`src/rtl/ham_pkg.sv`:
```
// ham_pkg: constants, FSM state type and helpers shared by the Hamming(7,4)
// nibble packer and its FIFO.
//   CW_W / NIB_W       codeword and nibble widths
//   D*_IDX             codeword bit positions that carry data (d4,d3,d2,d1)
//   state_t            packer FSM state (EMPTY / HALF)
//   extract_nib()      strips the parity bits from a codeword
//   syndrome_flag()    1 when a codeword has a nonzero syndrome
package ham_pkg;

    localparam int CW_W  = 7;
    localparam int NIB_W = 4;

    // Codeword bit i is Hamming position i+1, so the data bits sit at the
    // non-power-of-two positions 7,6,5,3 -> indices 6,5,4,2.
    localparam int D4_IDX = 6;
    localparam int D3_IDX = 5;
    localparam int D2_IDX = 4;
    localparam int D1_IDX = 2;

    typedef enum logic {
        EMPTY = 1'b0,   // no nibble held
        HALF  = 1'b1    // one nibble held, waiting for its partner
    } state_t;

    function automatic logic [NIB_W-1:0] extract_nib(input logic [CW_W-1:0] cw);
        return {cw[D4_IDX], cw[D3_IDX], cw[D2_IDX], cw[D1_IDX]};
    endfunction

    function automatic logic syndrome_flag(input logic [CW_W-1:0] cw);
        logic s1, s2, s4;
        s1 = cw[0] ^ cw[2] ^ cw[4] ^ cw[6];
        s2 = cw[1] ^ cw[2] ^ cw[5] ^ cw[6];
        s4 = cw[3] ^ cw[4] ^ cw[5] ^ cw[6];
        return |{s4, s2, s1};
    endfunction

endpackage

```
`src/rtl/ham_byte_fifo.sv`:
```
// ham_byte_fifo: circular-buffer FIFO with an unregistered read port.
//   clk, rst          clock, asynchronous active-high reset
//   wr_en, wr_data    push one entry (caller never pushes while full)
//   rd_en             pop the head; ignored while empty
//   rd_data           head entry, read straight from the array at rd_ptr
//   full, empty       status flags derived from level
//   level             number of stored entries (0..DEPTH)
// Pointers carry one extra bit so full and empty are distinguishable; they
// wrap modulo 2*DEPTH.
module ham_byte_fifo #(
    parameter int DEPTH = 4,
    parameter int W     = 9
) (
    input  logic                     clk,
    input  logic                     rst,
    input  logic                     wr_en,
    input  logic [W-1:0]             wr_data,
    input  logic                     rd_en,
    output logic [W-1:0]             rd_data,
    output logic                     full,
    output logic                     empty,
    output logic [$clog2(DEPTH):0]   level
);

    localparam int AW = $clog2(DEPTH);
    localparam logic [AW:0] DEPTH_L = (AW + 1)'(DEPTH);

    logic [W-1:0] mem [DEPTH];
    logic [AW:0]  wr_ptr;
    logic [AW:0]  rd_ptr;
    logic         do_rd;

    assign level   = wr_ptr - rd_ptr;
    assign full    = (level == DEPTH_L);
    assign empty   = (level == '0);
    assign do_rd   = rd_en && !empty;
    assign rd_data = mem[rd_ptr[AW-1:0]];

    // NOTE: the array is reset because the head is visible on the output
    // without a register stage and must read as zero after reset; this is
    // affordable only because DEPTH is small.
    // NOTE: sequential state uses non-blocking assignments so every register
    // samples pre-edge values regardless of statement order.
    always_ff @(posedge clk or posedge rst) begin
        if (rst) begin
            wr_ptr <= '0;
            rd_ptr <= '0;
            for (int i = 0; i < DEPTH; i++) begin
                mem[i] <= '0;
            end
        end else begin
            if (wr_en) begin
                mem[wr_ptr[AW-1:0]] <= wr_data;
                wr_ptr              <= wr_ptr + 1'b1;
            end
            if (do_rd) begin
                rd_ptr <= rd_ptr + 1'b1;
            end
        end
    end

endmodule

```
`src/rtl/hamming_nibble_packer.sv`:
```
// hamming_nibble_packer: strips parity from corrected Hamming(7,4) codewords,
// pairs the nibbles into bytes and queues them behind a valid/ready port.
//   clk, rst                 clock, asynchronous active-high reset
//   cw_in, cw_valid, cw_ready  codeword input handshake
//   flush                    pulse: close a half-filled byte with a zero nibble
//   byte_out, byte_err       FIFO head byte and its syndrome flag
//   byte_valid, byte_ready   byte output handshake
//   level                    bytes currently buffered
// Parameters: DEPTH (FIFO entries, power of two >= 2), MSN_FIRST (1: first
// nibble lands in byte[7:4]).
// Build option: define HAM_SYNDROME_CHK_EN to recompute each codeword's
// syndrome and flag bytes built from a nonzero-syndrome codeword; otherwise
// byte_err is tied low and no flag is stored.
module hamming_nibble_packer
    import ham_pkg::*;
#(
    parameter int DEPTH     = 4,
    parameter bit MSN_FIRST = 1'b1
) (
    input  logic                     clk,
    input  logic                     rst,
    input  logic [6:0]               cw_in,
    input  logic                     cw_valid,
    output logic                     cw_ready,
    input  logic                     flush,
    output logic [7:0]               byte_out,
    output logic                     byte_err,
    output logic                     byte_valid,
    input  logic                     byte_ready,
    output logic [$clog2(DEPTH):0]   level
);

    state_t           state;
    state_t           state_next;
    logic [NIB_W-1:0] nib;
    logic [NIB_W-1:0] hold;
    logic             flush_pend;
    logic             accept;
    logic             pair_wr;
    logic             pad_wr;
    logic             wr_en;
    logic [7:0]       wr_byte;
    logic             full;
    logic             empty;

    assign nib        = extract_nib(cw_in);
    assign byte_valid = !empty;

    // State register.
    always_ff @(posedge clk or posedge rst) begin
        if (rst) state <= EMPTY;
        else     state <= state_next;
    end

    // Next-state logic: a byte leaves HALF either by pairing or by padding.
    // NOTE: every combinational output gets a default first so no path
    // leaves it unassigned and no latch is inferred.
    always_comb begin
        state_next = state;
        unique case (state)
            EMPTY: if (accept)           state_next = HALF;
            HALF:  if (accept || pad_wr) state_next = EMPTY;
        endcase
    end

    // Outputs. A pending flush blocks input until the padded byte is written;
    // otherwise only a completing accept needs a free FIFO slot. cw_ready
    // never looks at byte_ready, keeping the two ports decoupled.
    always_comb begin
        cw_ready = !flush_pend && ((state == EMPTY) || !full);
        accept   = cw_valid && cw_ready;
        pair_wr  = accept && (state == HALF);
        pad_wr   = flush_pend && !full;
        wr_en    = pair_wr || pad_wr;
        if (pair_wr) wr_byte = MSN_FIRST ? {hold, nib} : {nib, hold};
        else         wr_byte = MSN_FIRST ? {hold, 4'h0} : {4'h0, hold};
    end

    // Hold register and flush request. A flush alongside a completing accept
    // is redundant; alongside a first-nibble accept it applies to that nibble.
    always_ff @(posedge clk or posedge rst) begin
        if (rst) begin
            hold       <= '0;
            flush_pend <= 1'b0;
        end else begin
            if (accept && (state == EMPTY)) hold <= nib;
            if (pad_wr) begin
                flush_pend <= 1'b0;
            end else if (flush && (((state == HALF) && !accept) ||
                                   ((state == EMPTY) && accept))) begin
                flush_pend <= 1'b1;
            end
        end
    end

`ifdef HAM_SYNDROME_CHK_EN
    logic       nib_err;
    logic       hold_err;
    logic       wr_err;
    logic [8:0] rd_entry;

    assign nib_err = syndrome_flag(cw_in);
    // A padded nibble contributes no error, so only the held flag survives.
    assign wr_err  = pair_wr ? (hold_err | nib_err) : hold_err;

    always_ff @(posedge clk or posedge rst) begin
        if (rst)                             hold_err <= 1'b0;
        else if (accept && (state == EMPTY)) hold_err <= nib_err;
    end

    ham_byte_fifo #(.DEPTH(DEPTH), .W(9)) u_fifo (
        .clk     (clk),
        .rst     (rst),
        .wr_en   (wr_en),
        .wr_data ({wr_err, wr_byte}),
        .rd_en   (byte_ready),
        .rd_data (rd_entry),
        .full    (full),
        .empty   (empty),
        .level   (level)
    );

    assign byte_out = rd_entry[7:0];
    assign byte_err = rd_entry[8];
`else
    // Parity bits are only needed by the syndrome check.
    logic unused_parity;
    assign unused_parity = ^{cw_in[3], cw_in[1], cw_in[0]};

    ham_byte_fifo #(.DEPTH(DEPTH), .W(8)) u_fifo (
        .clk     (clk),
        .rst     (rst),
        .wr_en   (wr_en),
        .wr_data (wr_byte),
        .rd_en   (byte_ready),
        .rd_data (byte_out),
        .full    (full),
        .empty   (empty),
        .level   (level)
    );

    assign byte_err = 1'b0;
`endif

endmodule

```
`config.mk`:
```
export PLATFORM = ihp-sg13g2
export DESIGN_NAME = hamming_nibble_packer
export DESIGN_NICKNAME = d
export VERILOG_FILES = /design/src/rtl/ham_pkg.sv /design/src/rtl/ham_byte_fifo.sv /design/src/rtl/hamming_nibble_packer.sv
export SDC_FILE = /design/constraint.sdc
export NUM_CORES = 1
export LEC_CHECK = 0
export CAP_MARGIN = 10
export CORE_MARGIN = 24
export CORE_UTILIZATION = 60
export CTS_CLUSTER_SIZE = 6
export DETAILED_ROUTE_END_ITERATION = 7
export DONT_BUFFER_PORTS = 1
export PLACE_DENSITY_LB_ADDON = 0.12
export SLEW_MARGIN = 20
export SYNTH_ARGS = -nofsm -noshare
export SYNTH_HDL_FRONTEND = slang
export SYNTH_SLANG_ARGS = --single-unit
```
`constraint.sdc`:
```
create_clock -name clk -period 3.8 [get_ports clk]
set_clock_uncertainty 0.15 [all_clocks]
set_input_delay 0.57 -clock clk [delete_from_list [all_inputs] [get_ports clk]]
set_output_delay 0.57 -clock clk [all_outputs]
set_load 0.01 [all_outputs]
```
# Yosys cells after proc, flatten, opt, wreduce, memory -nomap -nowiden
# Cells that the tools add are included.
[word_totals]
regBits = 44
inputBits = 12
output_inout_bits = 14
word_cells = 50
[op_classes]
addsub = 3
n_lt_le_gt_ge = 3
n_eq_ne = 1
mux = 12
n_bitwise = 3
n_reduce_logical = 19
[ops]
columns = ["operator", "count"]
rows = [
  ["32-bit bitwise mux", 1],
  ["8-bit 2-to-1 mux", 3],
  ["8-bit binary-select mux with 2-bit select", 1],
  ["8-bit demux with 2-bit select", 1],
  ["1-bit logical AND", 9],
  ["3-bit by 1-bit adder with 3-bit output, second input constant", 2],
  ["3-bit >= comparator, second input constant", 2],
  ["2-bit NOT with 3-bit output", 2],
  ["1-bit zero test", 4],
  ["1-bit logical OR", 4],
  ["1-bit 2-to-1 mux", 4],
  ["4-bit 2-to-1 mux", 1],
  ["3-bit == test, second input constant", 1],
  ["3-bit zero test", 1],
  ["3-bit by 1-bit < comparator with 1-bit output, second input constant", 1],
  ["3-bit subtractor", 1],
  ["1-bit one-hot mux with 2 select lines", 1],
  ["2-bit nonzero test", 1],
  ["1-bit NOT", 1],
]

# Logic depth before layout (Yosys ltp)
# Gate-level depths: netlist of run 1.
[logic_depth]
depth_word = 12
ltp_mapped = 6
ltp_nobuf = 5

# Cells and area by module
# Synthesis of run 1 repeated with hierarchy kept, for this count alone.
[hier_totals]
hier_cells = 143
hier_area_um2 = 3706.8
[by_module_without_submodules]
columns = ["module", "instances", "cells_per_inst", "area_each_um2", "seq_area_each_um2"]
rows = [
  ["ham_byte_fifo", 1, 112, 3148.0, 1861.6],
  ["hamming_nibble_packer", 1, 31, 558.8, 293.9],
]

# Worst setup path after synthesis of run 1
# Ideal clock, no wire load.
[synth_timing]
path_type = "register to output"
start = "register u_fifo.rd_ptr[0]"
end = "output byte_out[0]"
t_arrival_ps = 832
required_time_ps = 3080
slack_ps = 2248
path_stages_with_launch = 3
path_buffers = 1
cell_sequence = "dfrbpq_1 > buf_1 > mux4_1"
[synth_between]
elab_chain_len = 4
[synth_lines]
columns = ["item", "line_no", "source"]
rows = [
  ["from (decl)", "ham_byte_fifo.sv:30", "logic [AW:0] rd_ptr;"],
  ["from (signal assigned)", "ham_byte_fifo.sv:57", "rd_ptr <= rd_ptr + 1'b1;"],
  ["2-bit NOT with 3-bit output (implied by the code)", "ham_byte_fifo.sv:37", "assign rd_data = mem[rd_ptr[AW-1:0]];"],
  ["8-bit binary-select mux with 2-bit select", "ham_byte_fifo.sv:37", ""],
  ["8-bit 2-to-1 mux (implied by the code) (2 in series)", "ham_byte_fifo.sv:37", ""],
  ["to (decl)", "hamming_nibble_packer.sv:26", "output logic [7:0] byte_out,"],
]
# No other way between the ends. The select of a mux whose other input is x is not followed.

# Worst setup path after layout of run 1
[layout_timing]
start = "register u_fifo.rd_ptr[0]"
end = "output cw_ready"
[layout_between]
elab_chain_len = 5
[layout_lines]
columns = ["item", "line_no", "source"]
rows = [
  ["3-bit subtractor", "ham_byte_fifo.sv:33", "assign level = wr_ptr - rd_ptr;"],
  ["via level[0]", "hamming_nibble_packer.sv:30", "output logic [$clog2(DEPTH):0] level"],
  ["3-bit == test", "ham_byte_fifo.sv:34", "assign full = (level == DEPTH_L);"],
  ["1-bit zero test", "hamming_nibble_packer.sv:70", "cw_ready = !flush_pend && ((state == EMPTY) || !full);"],
  ["1-bit logical OR", "hamming_nibble_packer.sv:70", ""],
  ["1-bit logical AND", "hamming_nibble_packer.sv:70", ""],
  ["to (decl)", "hamming_nibble_packer.sv:24", "output logic cw_ready,"],
]
# The timed path passes the listed nets, and every way through them passes these cells.

==> impl_results.md, run 1 <==
- Status: complete, no violations
- Mapped Area: 3700 um^2
- Aggregate global-route resource usage: 5.11%
- Area contributors post-synth: dfrbpq_1, mux2_1, mux4_1
- Worst-margin pin slew: a little under 0.6 ns
- Storage element area: 2160 um^2
- Total number of yosys warnings: 1
- Flop2flop setup slack: 1.98 ns
- Worst reg2reg endpoint: u_fifo.mem[6]$_DFFE_PP0P_
- Hold Crit Class: flop to flop
- Final setup fails: 0
- Die X-Extent: 127 um
- WL final: 5.58 mm
- Vias in the first global route: 1264
- FILL cells: between 200 and 300
- First-pass GRT wire length: roughly 8.7 mm
- Postcts setup bufs: 0
- Reg2Reg Depth: 6
- H-tree depth: 3
- Max Cap Viol: 0
- Post-CTS sizing: 0
- Tap Count: 0
- Area leader, netlist: dfrbpq_1
- Mapped Nets: 154
- Slew Viols, Final: 0
- Count of different cell masters after synthesis: 23
- RSZ-0062 raised after global routing: false
- Final min period: 2.00 ns
- # port buffers: 0
- Worst reg2reg startpoint: u_fifo.rd_ptr[0]$_DFFE_PP0P_
- Initial Utilization: between 60% and 70%
- Die area: 16000 um^2
- WL/cell: 35.3 um
- Final period util: 52.7%
- Core Region: roughly 5900 um^2
- Hold_ws: between 0.1 and 0.15 ns
- P&R area growth vs syn: 4.41%
- Fin. Hold Viols: 0
- DR DRC count: 0
- Static Leak: 149 nW
- Crit path from: u_fifo.rd_ptr[0]$_DFFE_PP0P_
- Dpl ws: 1.99 ns
- Final setup TNS: 0 ns
- Slew headroom: 76.8%
- Multi-input logic area: 1450 um^2
- Final setup margin: 1.80 ns
- Metal3 WL: 2.38 mm
- Post-synthesis sequential area ratio: between 50% and 60%
- Most common cell after layout, fill and taps aside: dfrbpq_1
- WP data required: 3.08 ns
- Share of cells above drive strength 1: roughly 7.0%
- WL Metal4: 9 um
- Clk sinks: 44
- Clock Tree Buf Depth: 2
- Non-Filler Instances: 158
- Antenna diode count: 0
- I/O pins: 26
- Later-pin clock latency in the skew report: 0.22 ns
- Initial DRC count: 43
- Hold buffers post-CTS: 0
- # nets final: around 170
- Max incr delay on CP: 0.32 ns
- Initial antenna violation count: 0
- Critical Path Start Type: flop
- Avg Inst Size Synth: 26.1 um^2
- CP max-delay cell: dfrbpq_1
- PwrDens: 481 nW/um^2
- WHS Path Cells: 1
- TritonCTS buffer count: 9
- Final HPWL DP: 4.13 mm
- Share of the synthesized area in the top cell type: roughly 58%
- CTS tree: done
- Largest net degree at the start of global routing: 9
- DR vias/cell: 7.25
- Worst hold path startpoint: u_fifo.rd_ptr[2]$_DFFE_PP0P_
- Rows: 20
- DRT antenna net count: 0
- Max-fanout violation count: 0
- CP Capture Type: output pin
- CP arrival: 1.28 ns
- GRT overflow: 0
- Routability cong.: 0.475
- Chip height: roughly 130 um
- TritonRoute pass-1 iters: 4
- Yosys reg bits: 44
- WL Metal2: ~3.2 mm
- FMAX: 0.500 GHz
- Worst path cell trace: xnor2_1 > inv_1 > nor3_2 > a21oi_1
- Most frequent cells in the layout: dfrbpq_1, mux2_1, xnor2_1, inv_1
- Via count: 1146
- Root buf cell: buf_4
- Crit Path Class: flop to output pin
- Hold EP: u_fifo.rd_ptr[2]$_DFFE_PP0P_
- Crit-path max FO: 8
- VDD IR max: 0.00187 V
- Worst-path clk slew: 0.04 ns
- Post-Place Cells: 145
- Gate Count Post-Synth: 142
[where the power goes]
group	total [mW]	switching [mW]	internal, mW
Sequential	1.08	0.118	0.959
Combinational	0.591	0.251	0.340
Clock	0.191	0.100	0.0902
Total	1.86	0.469	1.39
[kinds of logic (layout without fill, tap and decap cells)]
family	count (synthesis)	in the layout	synth area share [%]
XOR/XNOR	13	13	5.10
flip-flops	44	44	58.2
multiplexers	44	44	25.9
AO/OA/AOI/OAI	6	6	1.47
AND/OR/NAND/NOR	22	22	6.81
buffers and inverters	12	28	2.35
other	1	1	0.196
[flip-flops by register name (all words and copies together) (netlist names)]
register,flops
u_fifo.mem,32
u_fifo.rd_ptr,3
flush_pend,1
hold,4
u_fifo.wr_ptr,3
state,1
[critical path, delay by kind of cell, from the launching register on]
family	cells	cell delay (ns)
xor gates and xnor gates	1	0.18
DFF	1	0.32
AOI/OAI and AO/OA	1	0.18
and+or+nand+nor	1	0.25
buffers and inverters	1	0.13
[cells in the mapped netlist, drive strengths merged]
cell type	count
mux4	8
buf	6
tielo	1
xor2	1
nor2	2
mux2	36
a21oi	4
nand3	2
nor3	3
or4	3
inv	6
dfrbpq	44
and4	4
xnor2	12
nor2b	1
nand4	1
nor4	1
nand3b	1
nand2	4
o21ai	2
[stage by stage]
step,area [um^2],power [mW],util [%]
2_1_floorplan,3700,1.56,-
3_3_place_gp,3710,1.67,62.8
3_5_place_dp,3710,1.69,62.8
4_1_cts,3870,1.88,65.4
5_1_grt,3870,1.96,65.4
6_report,3870,1.86,65.4
[area by class of cell]
class                   instances  area share [%]
multi-input cells              85            37.6
clock buffers                   9            3.38
repair buffers                  9            1.69
clock inverters                 4           0.563
inverters                       6           0.845
flip-flops and latches         44            55.7
tie cells                       1           0.188
[how the worst max path moves through the flow]
stage / end / slack (ns) / cells after the start
3_3_place_gp: u_fifo.mem[3]$_DFFE_PP0P_ / 1.99 / 6
4_1_cts: cw_ready / 1.77 / 4
3_5_place_dp: u_fifo.mem[6]$_DFFE_PP0P_ / 1.99 / 6
2_1_floorplan: flush_pend$_DFFE_PP0P_ / 2.10 / 1
5_1_grt: cw_ready / 1.62 / 4
6_report: cw_ready / 1.80 / 4
[layer usage]
layer | GRT usage (%) | part of all wire (%) | vias to the layer above
Metal3 | 8.02 | 43 | 7
Metal4 | 0 | 0.16 | 0
Metal2 | 13.0 | 57 | 547
Metal5 | 0 | 0 | -
Metal1 | - | - | 592
No activity file was read; power rests on OpenSTA's default activity.
==> inputs of run 2 (changes only) <==
==> constraint.sdc (replaced) <==
create_clock -name clk -period 2 [get_ports clk]
set_clock_uncertainty 0.15 [all_clocks]
set_input_delay 0.3 -clock clk [delete_from_list [all_inputs] [get_ports clk]]
set_output_delay 0.3 -clock clk [all_outputs]
set_load 0.01 [all_outputs]
==> impl_results.md, run 2 (synthesized netlist as in run 1, its figures left out) <==
- Final min period: ~1.7 ns
- CP arrival: 1.29 ns (about the same)
- # nets final: 171 (+1.8%)
- Max-fanout violation count: 0 (unchanged)
- WP depth: 3 (-1)
- Static Leak: 149 nW (-0.20%)
- FILL cells: 267 (-2.9%)
- Crit-path max FO: 8 (unchanged)
- DRT antenna net count: 0 (unchanged)
- Storage element area: 2160 um^2 (unchanged)
- Share of cells above drive strength 1: 8.07% (+1.1 points)
- Critical Path Start Type: flop
- Reg with most FFs: u_fifo.mem
- Via count: 1122 (-2.1%)
- Die X-Extent: 127 um (unchanged)
- WHS Path Cells: 2 (+1)
- Max incr delay on CP: 0.33 ns (about the same)
- Aggregate global-route resource usage: 4.91% (-0.20 points)
- Worst hold path startpoint: byte_ready
- PwrDens: 909 nW/um^2 (+89%)
- TritonCTS buffer count: 9 (unchanged)
- Final period util: 86.9%
- Hold buffers post-CTS: 0 (unchanged)
- Postcts setup bufs: 0 (unchanged)
- WP data required: 1.55 ns (-1.53 ns)
- Root buf cell: buf_4
- Worst-path clk slew: 0.04 ns (about the same)
- TritonRoute pass-1 iters: 4 (unchanged)
- Initial Utilization: 62.6% (unchanged)
- Final setup fails: 0 (unchanged)
- Flop2flop setup slack: 0.40 ns (-1.58 ns)
- Max Cap Viol: 0 (unchanged)
- Vias in the first global route: 1228 (-2.8%)
- Most common cell after layout, fill and taps aside: dfrbpq_1
- Slew headroom: 86.4% (+9.6 points)
- CP dominant cell by count: buf_1
- Placed Area: 3740 um^2 (+0.68%)
- Final setup TNS: 0 ns (unchanged)
- CP Capture Type: output pin
- Chip height: 127 um (unchanged)
- Initial DRC count: 48 (+12%)
- I/O pins: 26 (unchanged)
- FMAX: 0.575 GHz
- Buf/Inv on CP: 2 (+1)
- Crit path from: u_fifo.rd_ptr[0]$_DFFE_PP0P_
- VDD IR max: 0.00452 V (+140%)
- Rows: 20 (unchanged)
- P&R area growth vs syn: 5.10%
- Worst reg2reg endpoint: u_fifo.mem[1]$_DFFE_PP0P_
- First-pass GRT wire length: 8.40 mm (-3.9%)
- Crit Path Class: flop to output pin
- Hold EP: u_fifo.rd_ptr[0]$_DFFE_PP0P_
- Multi-input logic area: 1450 um^2 (unchanged)
- CTS tree: done
- H-tree depth: 3 (unchanged)
- Fin. Hold Viols: 0 (unchanged)
- Clk sinks: 44 (unchanged)
- Finished Cell Area: 3890 um^2 (+0.66%)
- # port buffers: 0 (unchanged)
- Worst-margin pin slew: 0.341 ns (-0.242 ns)
- Later-pin clock latency in the skew report: 0.22 ns (about the same)
- WL/cell: 33.1 um (-6.1%)
- Delay-heaviest family, CP: buffers and inverters
- Post-CTS sizing: 0 (unchanged)
- CP max-delay cell: mux4_1
- Top Registers: u_fifo.mem (32), hold (4)
- Status: complete, no violations
- Worst reg2reg startpoint: u_fifo.wr_ptr[0]$_DFFE_PP0P_
- Core Region: 5910 um^2 (unchanged)
- Worst path cell trace: buf_1 > buf_1 > mux4_1
- Tap Count: 0 (unchanged)
- Die area: 16000 um^2 (unchanged)
- Clock Tree Buf Depth: 2 (unchanged)
- Most frequent cells in the layout: dfrbpq_1, mux2_1, xnor2_1, inv_1, buf_1
- Routability cong.: 0.475 (-0.15%)
- Slew Viols, Final: 0 (unchanged)
- RSZ-0062 raised after global routing: false
- DR DRC count: 0 (unchanged)
- Initial antenna violation count: 0 (unchanged)
- Reg2Reg Depth: 6 (unchanged)
- Final HPWL DP: 3.99 mm (-3.3%)
- Hold Crit Class: input port to flop
- DR vias/cell: 6.97 (-3.9%)
- Antenna diode count: 0 (unchanged)
- WL final: 5.34 mm (-4.3%)
- Max reg flops: 32 (unchanged)
- Largest net degree at the start of global routing: 9 (unchanged)
- GRT overflow: 0 (unchanged)
[run 2: cell count changes in the layout (fill, tap and decap cells not counted), sizes merged]
cell  before  now
buf       18   21
[run 2: layout make-up]
type / count / area share, %
inverters: 6 / 0.839
clock buffers: 9 / 3.36
repair buffers: 12 / 2.33
clock inverters: 4 / 0.559
flip-flops and latches: 44 / 55.4
tie cells: 1 / 0.186
multi-input cells: 85 / 37.3
[run 2: routing by layer]
layer	wire length, um	global-route usage (%)	up-vias
Metal1	-	-	595
Metal2	3050	12.8	519
Metal3	2270	7.48	8
Metal4	22	0	0
Metal5	0	0	-
[run 2: power breakdown]
group	internal, mW	switching [mW]
Clock	0.171	0.191
Combinational	0.657	0.497
Sequential	1.82	0.198
[run 2: worst max-delay path by stage]
stage	to	slack, ns
3_5_place_dp	u_fifo.mem[1]$_DFFE_PP0P_	0.42
2_1_floorplan	flush_pend$_DFFE_PP0P_	0.57
4_1_cts	byte_out[3]	0.22
3_3_place_gp	u_fifo.mem[0]$_DFFE_PP0P_	0.44
5_1_grt	byte_out[7]	0.15
6_report	byte_out[3]	0.26
[run 2: through the flow]
step | utilization [%] | setup slack [ns] | hold WS, ns | total power, mW | instances
2_1_floorplan | - | 0.574 | 0.118 | 2.97 | 142
3_3_place_gp | 63.2 | 0.442 | 0.132 | 3.17 | 148
3_5_place_dp | 63.2 | 0.420 | 0.136 | 3.21 | 148
4_1_cts | 65.8 | 0.221 | 0.0412 | 3.57 | 161
5_1_grt | 65.8 | 0.152 | 0.0355 | 3.73 | 161
6_report | 65.8 | 0.262 | 0.0468 | 3.54 | 161
[run 2: worst register-to-register path, stage delays in order, from the launching register on]
cell,delay (ns)
dfrbpq_1,0.23
xnor2_1,0.14
inv_1,0.08
nor3_2,0.23
or4_1,0.30
buf_1,0.18
mux2_1,0.18
==> inputs of run 3 (changes only) <==
--- a/config.mk
+++ b/config.mk
@@ -5,13 +5,14 @@
 export SDC_FILE = /design/constraint.sdc
 export NUM_CORES = 1
 export LEC_CHECK = 0
+export ABC_CLOCK_PERIOD_IN_PS = 2000
 export CAP_MARGIN = 10
 export CORE_MARGIN = 24
 export CORE_UTILIZATION = 60
 export CTS_CLUSTER_SIZE = 6
 export DETAILED_ROUTE_END_ITERATION = 7
 export DONT_BUFFER_PORTS = 1
-export PLACE_DENSITY_LB_ADDON = 0.12
+export PLACE_DENSITY = 0.8
 export SLEW_MARGIN = 20
 export SYNTH_ARGS = -nofsm -noshare
 export SYNTH_HDL_FRONTEND = slang
==> impl_results.md, run 3 (synthesized netlist as in run 1, its figures left out) <==
- Later-pin clock latency in the skew report: 0.22 ns (about the same)
- Postcts setup bufs: 0 (unchanged)
- Largest net degree at the start of global routing: 9 (unchanged)
- Core Region: 5910 um^2 (unchanged)
- Non-Filler Instances: 160 (-0.62%)
- Top Registers: u_fifo.mem (32), hold (4)
- Post-CTS sizing: 0 (unchanged)
- Initial DRC count: 60 (+25%)
- Clk sinks: 44 (unchanged)
- Crit-path max FO: 8 (unchanged)
- RSZ-0062 raised after global routing: false
- Dpl ws: 0.243 ns (-0.177 ns)
- Status: complete, no violations
- Post-Place Cells: 147 (-0.68%)
- Placed Area: 3730 um^2 (-0.24%)
- Via count: 1121 (-0.089%)
- Sequential Power Share: 57.6% (+0.5 points)
- Die X-Extent: 127 um (unchanged)
- Final period util: 89.4% (+2.5 points)
- I/O pins: 26 (unchanged)
- P&R area growth vs syn: 4.85%
- Routability cong.: 0.519 (+9.3%)
- Crit Path Class: flop to flop
- Finished Core Util: 65.6% (-0.15 points)
- Die area: 16000 um^2 (unchanged)
- Vias in the first global route: 1202 (-2.1%)
- CP Capture Type: flop
- PwrDens: 913 nW/um^2 (+0.49%)
- Tap Count: 0 (unchanged)
- Slew headroom: 84.9% (-1.5 points)
- Antenna diode count: 0 (unchanged)
- Static Leak: 151 nW (+1.2%)
- Buf/Inv on CP: 2 (unchanged)
- Max reg flops: 32 (unchanged)
- FILL cells: 264 (-1.1%)
- First-pass GRT wire length: 8.75 mm (+4.1%)
- DR DRC count: 0 (unchanged)
- Max Cap Viol: 0 (unchanged)
- Hold buffers post-CTS: 0 (unchanged)
- Logic pwr share: 32.2% (-0.4 points)
- Fin. Hold Viols: 0 (unchanged)
- VDD IR max: 0.00617 V (+36%)
- # port buffers: 0 (unchanged)
- DR vias/cell: 7.01 (+0.54%)
- Total design power: 3.55 mW (+0.26%)
- Worst-margin pin slew: 0.379 ns (+0.0386 ns)
- Root buf cell: buf_4
- Clock Tree Buf Depth: 2 (unchanged)
- Net switching power: 0.898 mW (+1.3%)
- Int Power: 2.65 mW (about the same)
- Final setup fails: 0 (unchanged)
- Worst-path clk slew: 0.04 ns (about the same)
- Most frequent cells in the layout: dfrbpq_1, mux2_1, xnor2_1, inv_1, buf_1
- Final setup margin: 0.212 ns (-0.0503 ns)
- H-tree depth: 3 (unchanged)
- GRT overflow: 0 (unchanged)
- Initial Utilization: 62.6% (unchanged)
- # nets final: 170 (-0.58%)
- TritonCTS buffer count: 9 (unchanged)
- Final HPWL DP: 4.13 mm (+3.5%)
- Chip height: 127 um (unchanged)
- CP max-delay cell: dfrbpq_1
- CP arrival: 1.75 ns (+0.46 ns)
- Flop2flop setup slack: 0.21 ns (-0.19 ns)
- Most common cell after layout, fill and taps aside: dfrbpq_1
- Initial antenna violation count: 0 (unchanged)
- WP data required: 1.96 ns (+0.41 ns)
- Hold_ws: 0.0371 ns (-0.00974 ns)
- Worst path cell trace: xnor2_1 > inv_1 > nor3_2 > or4_1 > buf_1 > mux2_1
- Hold Crit Class: input port to flop
- DRT antenna net count: 0 (unchanged)
- Share of cells above drive strength 1: 7.50% (-0.57 points)
- Switching Fraction: 25.3% (+0.25 points)
- Reg with most FFs: u_fifo.mem
- Rows: 20 (unchanged)
- Finished Cell Area: 3880 um^2 (-0.23%)
- Max-fanout violation count: 0 (unchanged)
- FMAX: 0.559 GHz (-2.8%)
- Critical Path Start Type: flop
- Slew Viols, Final: 0 (unchanged)
- WL/cell: 35.2 um (+6.2%)
- Delay-heaviest family, CP: simple AND/OR/NAND/NOR gates
- Final min period: 1.79 ns (+0.0503 ns)
- Clk pwr share: 10.2% (about the same)
- Max incr delay on CP: 0.30 ns (-0.03 ns)
- CTS tree: done
- Final setup TNS: 0 ns (unchanged)
- TritonRoute pass-1 iters: 4 (unchanged)
- WL final: 5.63 mm (+5.6%)
- Aggregate global-route resource usage: 5.10% (+0.19 points)
-- run 3: cell count changes in the layout (fill, tap and decap cells not counted) --
cell	change
buf_2	-1
-- run 3: final timing paths --
kind | from | to | cells after the start
worst max-delay path | u_fifo.rd_ptr[0]$_DFFE_PP0P_ | u_fifo.mem[2]$_DFFE_PP0P_ | 6
worst min-delay path | byte_ready | u_fifo.rd_ptr[0]$_DFFE_PP0P_ | 2
worst max register to register | u_fifo.rd_ptr[0]$_DFFE_PP0P_ | u_fifo.mem[2]$_DFFE_PP0P_ | 6
worst min register to register | u_fifo.wr_ptr[2]$_DFFE_PP0P_ | u_fifo.wr_ptr[2]$_DFFE_PP0P_ | 1
max in group asynchronous | rst | u_fifo.mem[24]$_DFFE_PP0P_ | 3
min in group asynchronous | rst | u_fifo.mem[14]$_DFFE_PP0P_ | 1
-- run 3: layout make-up --
type	count	area (um^2)	share of cell area, %
Inverter	6	32.7	0.841
Multi-Input combinational cell	85	1450	37.4
Sequential cell	44	2160	55.5
Tie cell	1	7.26	0.187
Clock buffer	9	131	3.36
Timing Repair Buffer	11	81.6	2.10
Clock inverter	4	21.8	0.561
-- run 3: power groups by stage --
| stage | logic, mW | clock network, mW | registers [mW] |
|---|---|---|---|
| 6_report | 1.14 | 0.361 | 2.04 |
| 5_1_grt | 1.25 | 0.404 | 2.09 |
| 2_1_floorplan | 0.996 | 0 | 1.97 |
| 4_1_cts | 1.17 | 0.370 | 2.05 |
| 3_5_place_dp | 1.16 | 0 | 2.06 |
| 3_3_place_gp | 1.14 | 0 | 2.03 |
-- run 3: per-layer routing --
| metal | global-route usage [%] | vias up | routed length [um] |
|---|---|---|---|
| Metal5 | 0 | - | 0 |
| Metal4 | 0 | 0 | 45 |
| Metal3 | 8.22 | 8 | 2580 |
| Metal2 | 12.7 | 519 | 3010 |
| Metal1 | - | 594 | - |
-- run 3: worst reg2reg max path, delay by kind of cell (launching register included) --
kind | cells | stage delay, ns
simple gates | 2 | 0.56
buf+inv | 2 | 0.30
flops | 1 | 0.30
mux | 1 | 0.19
xor+xnor | 1 | 0.18
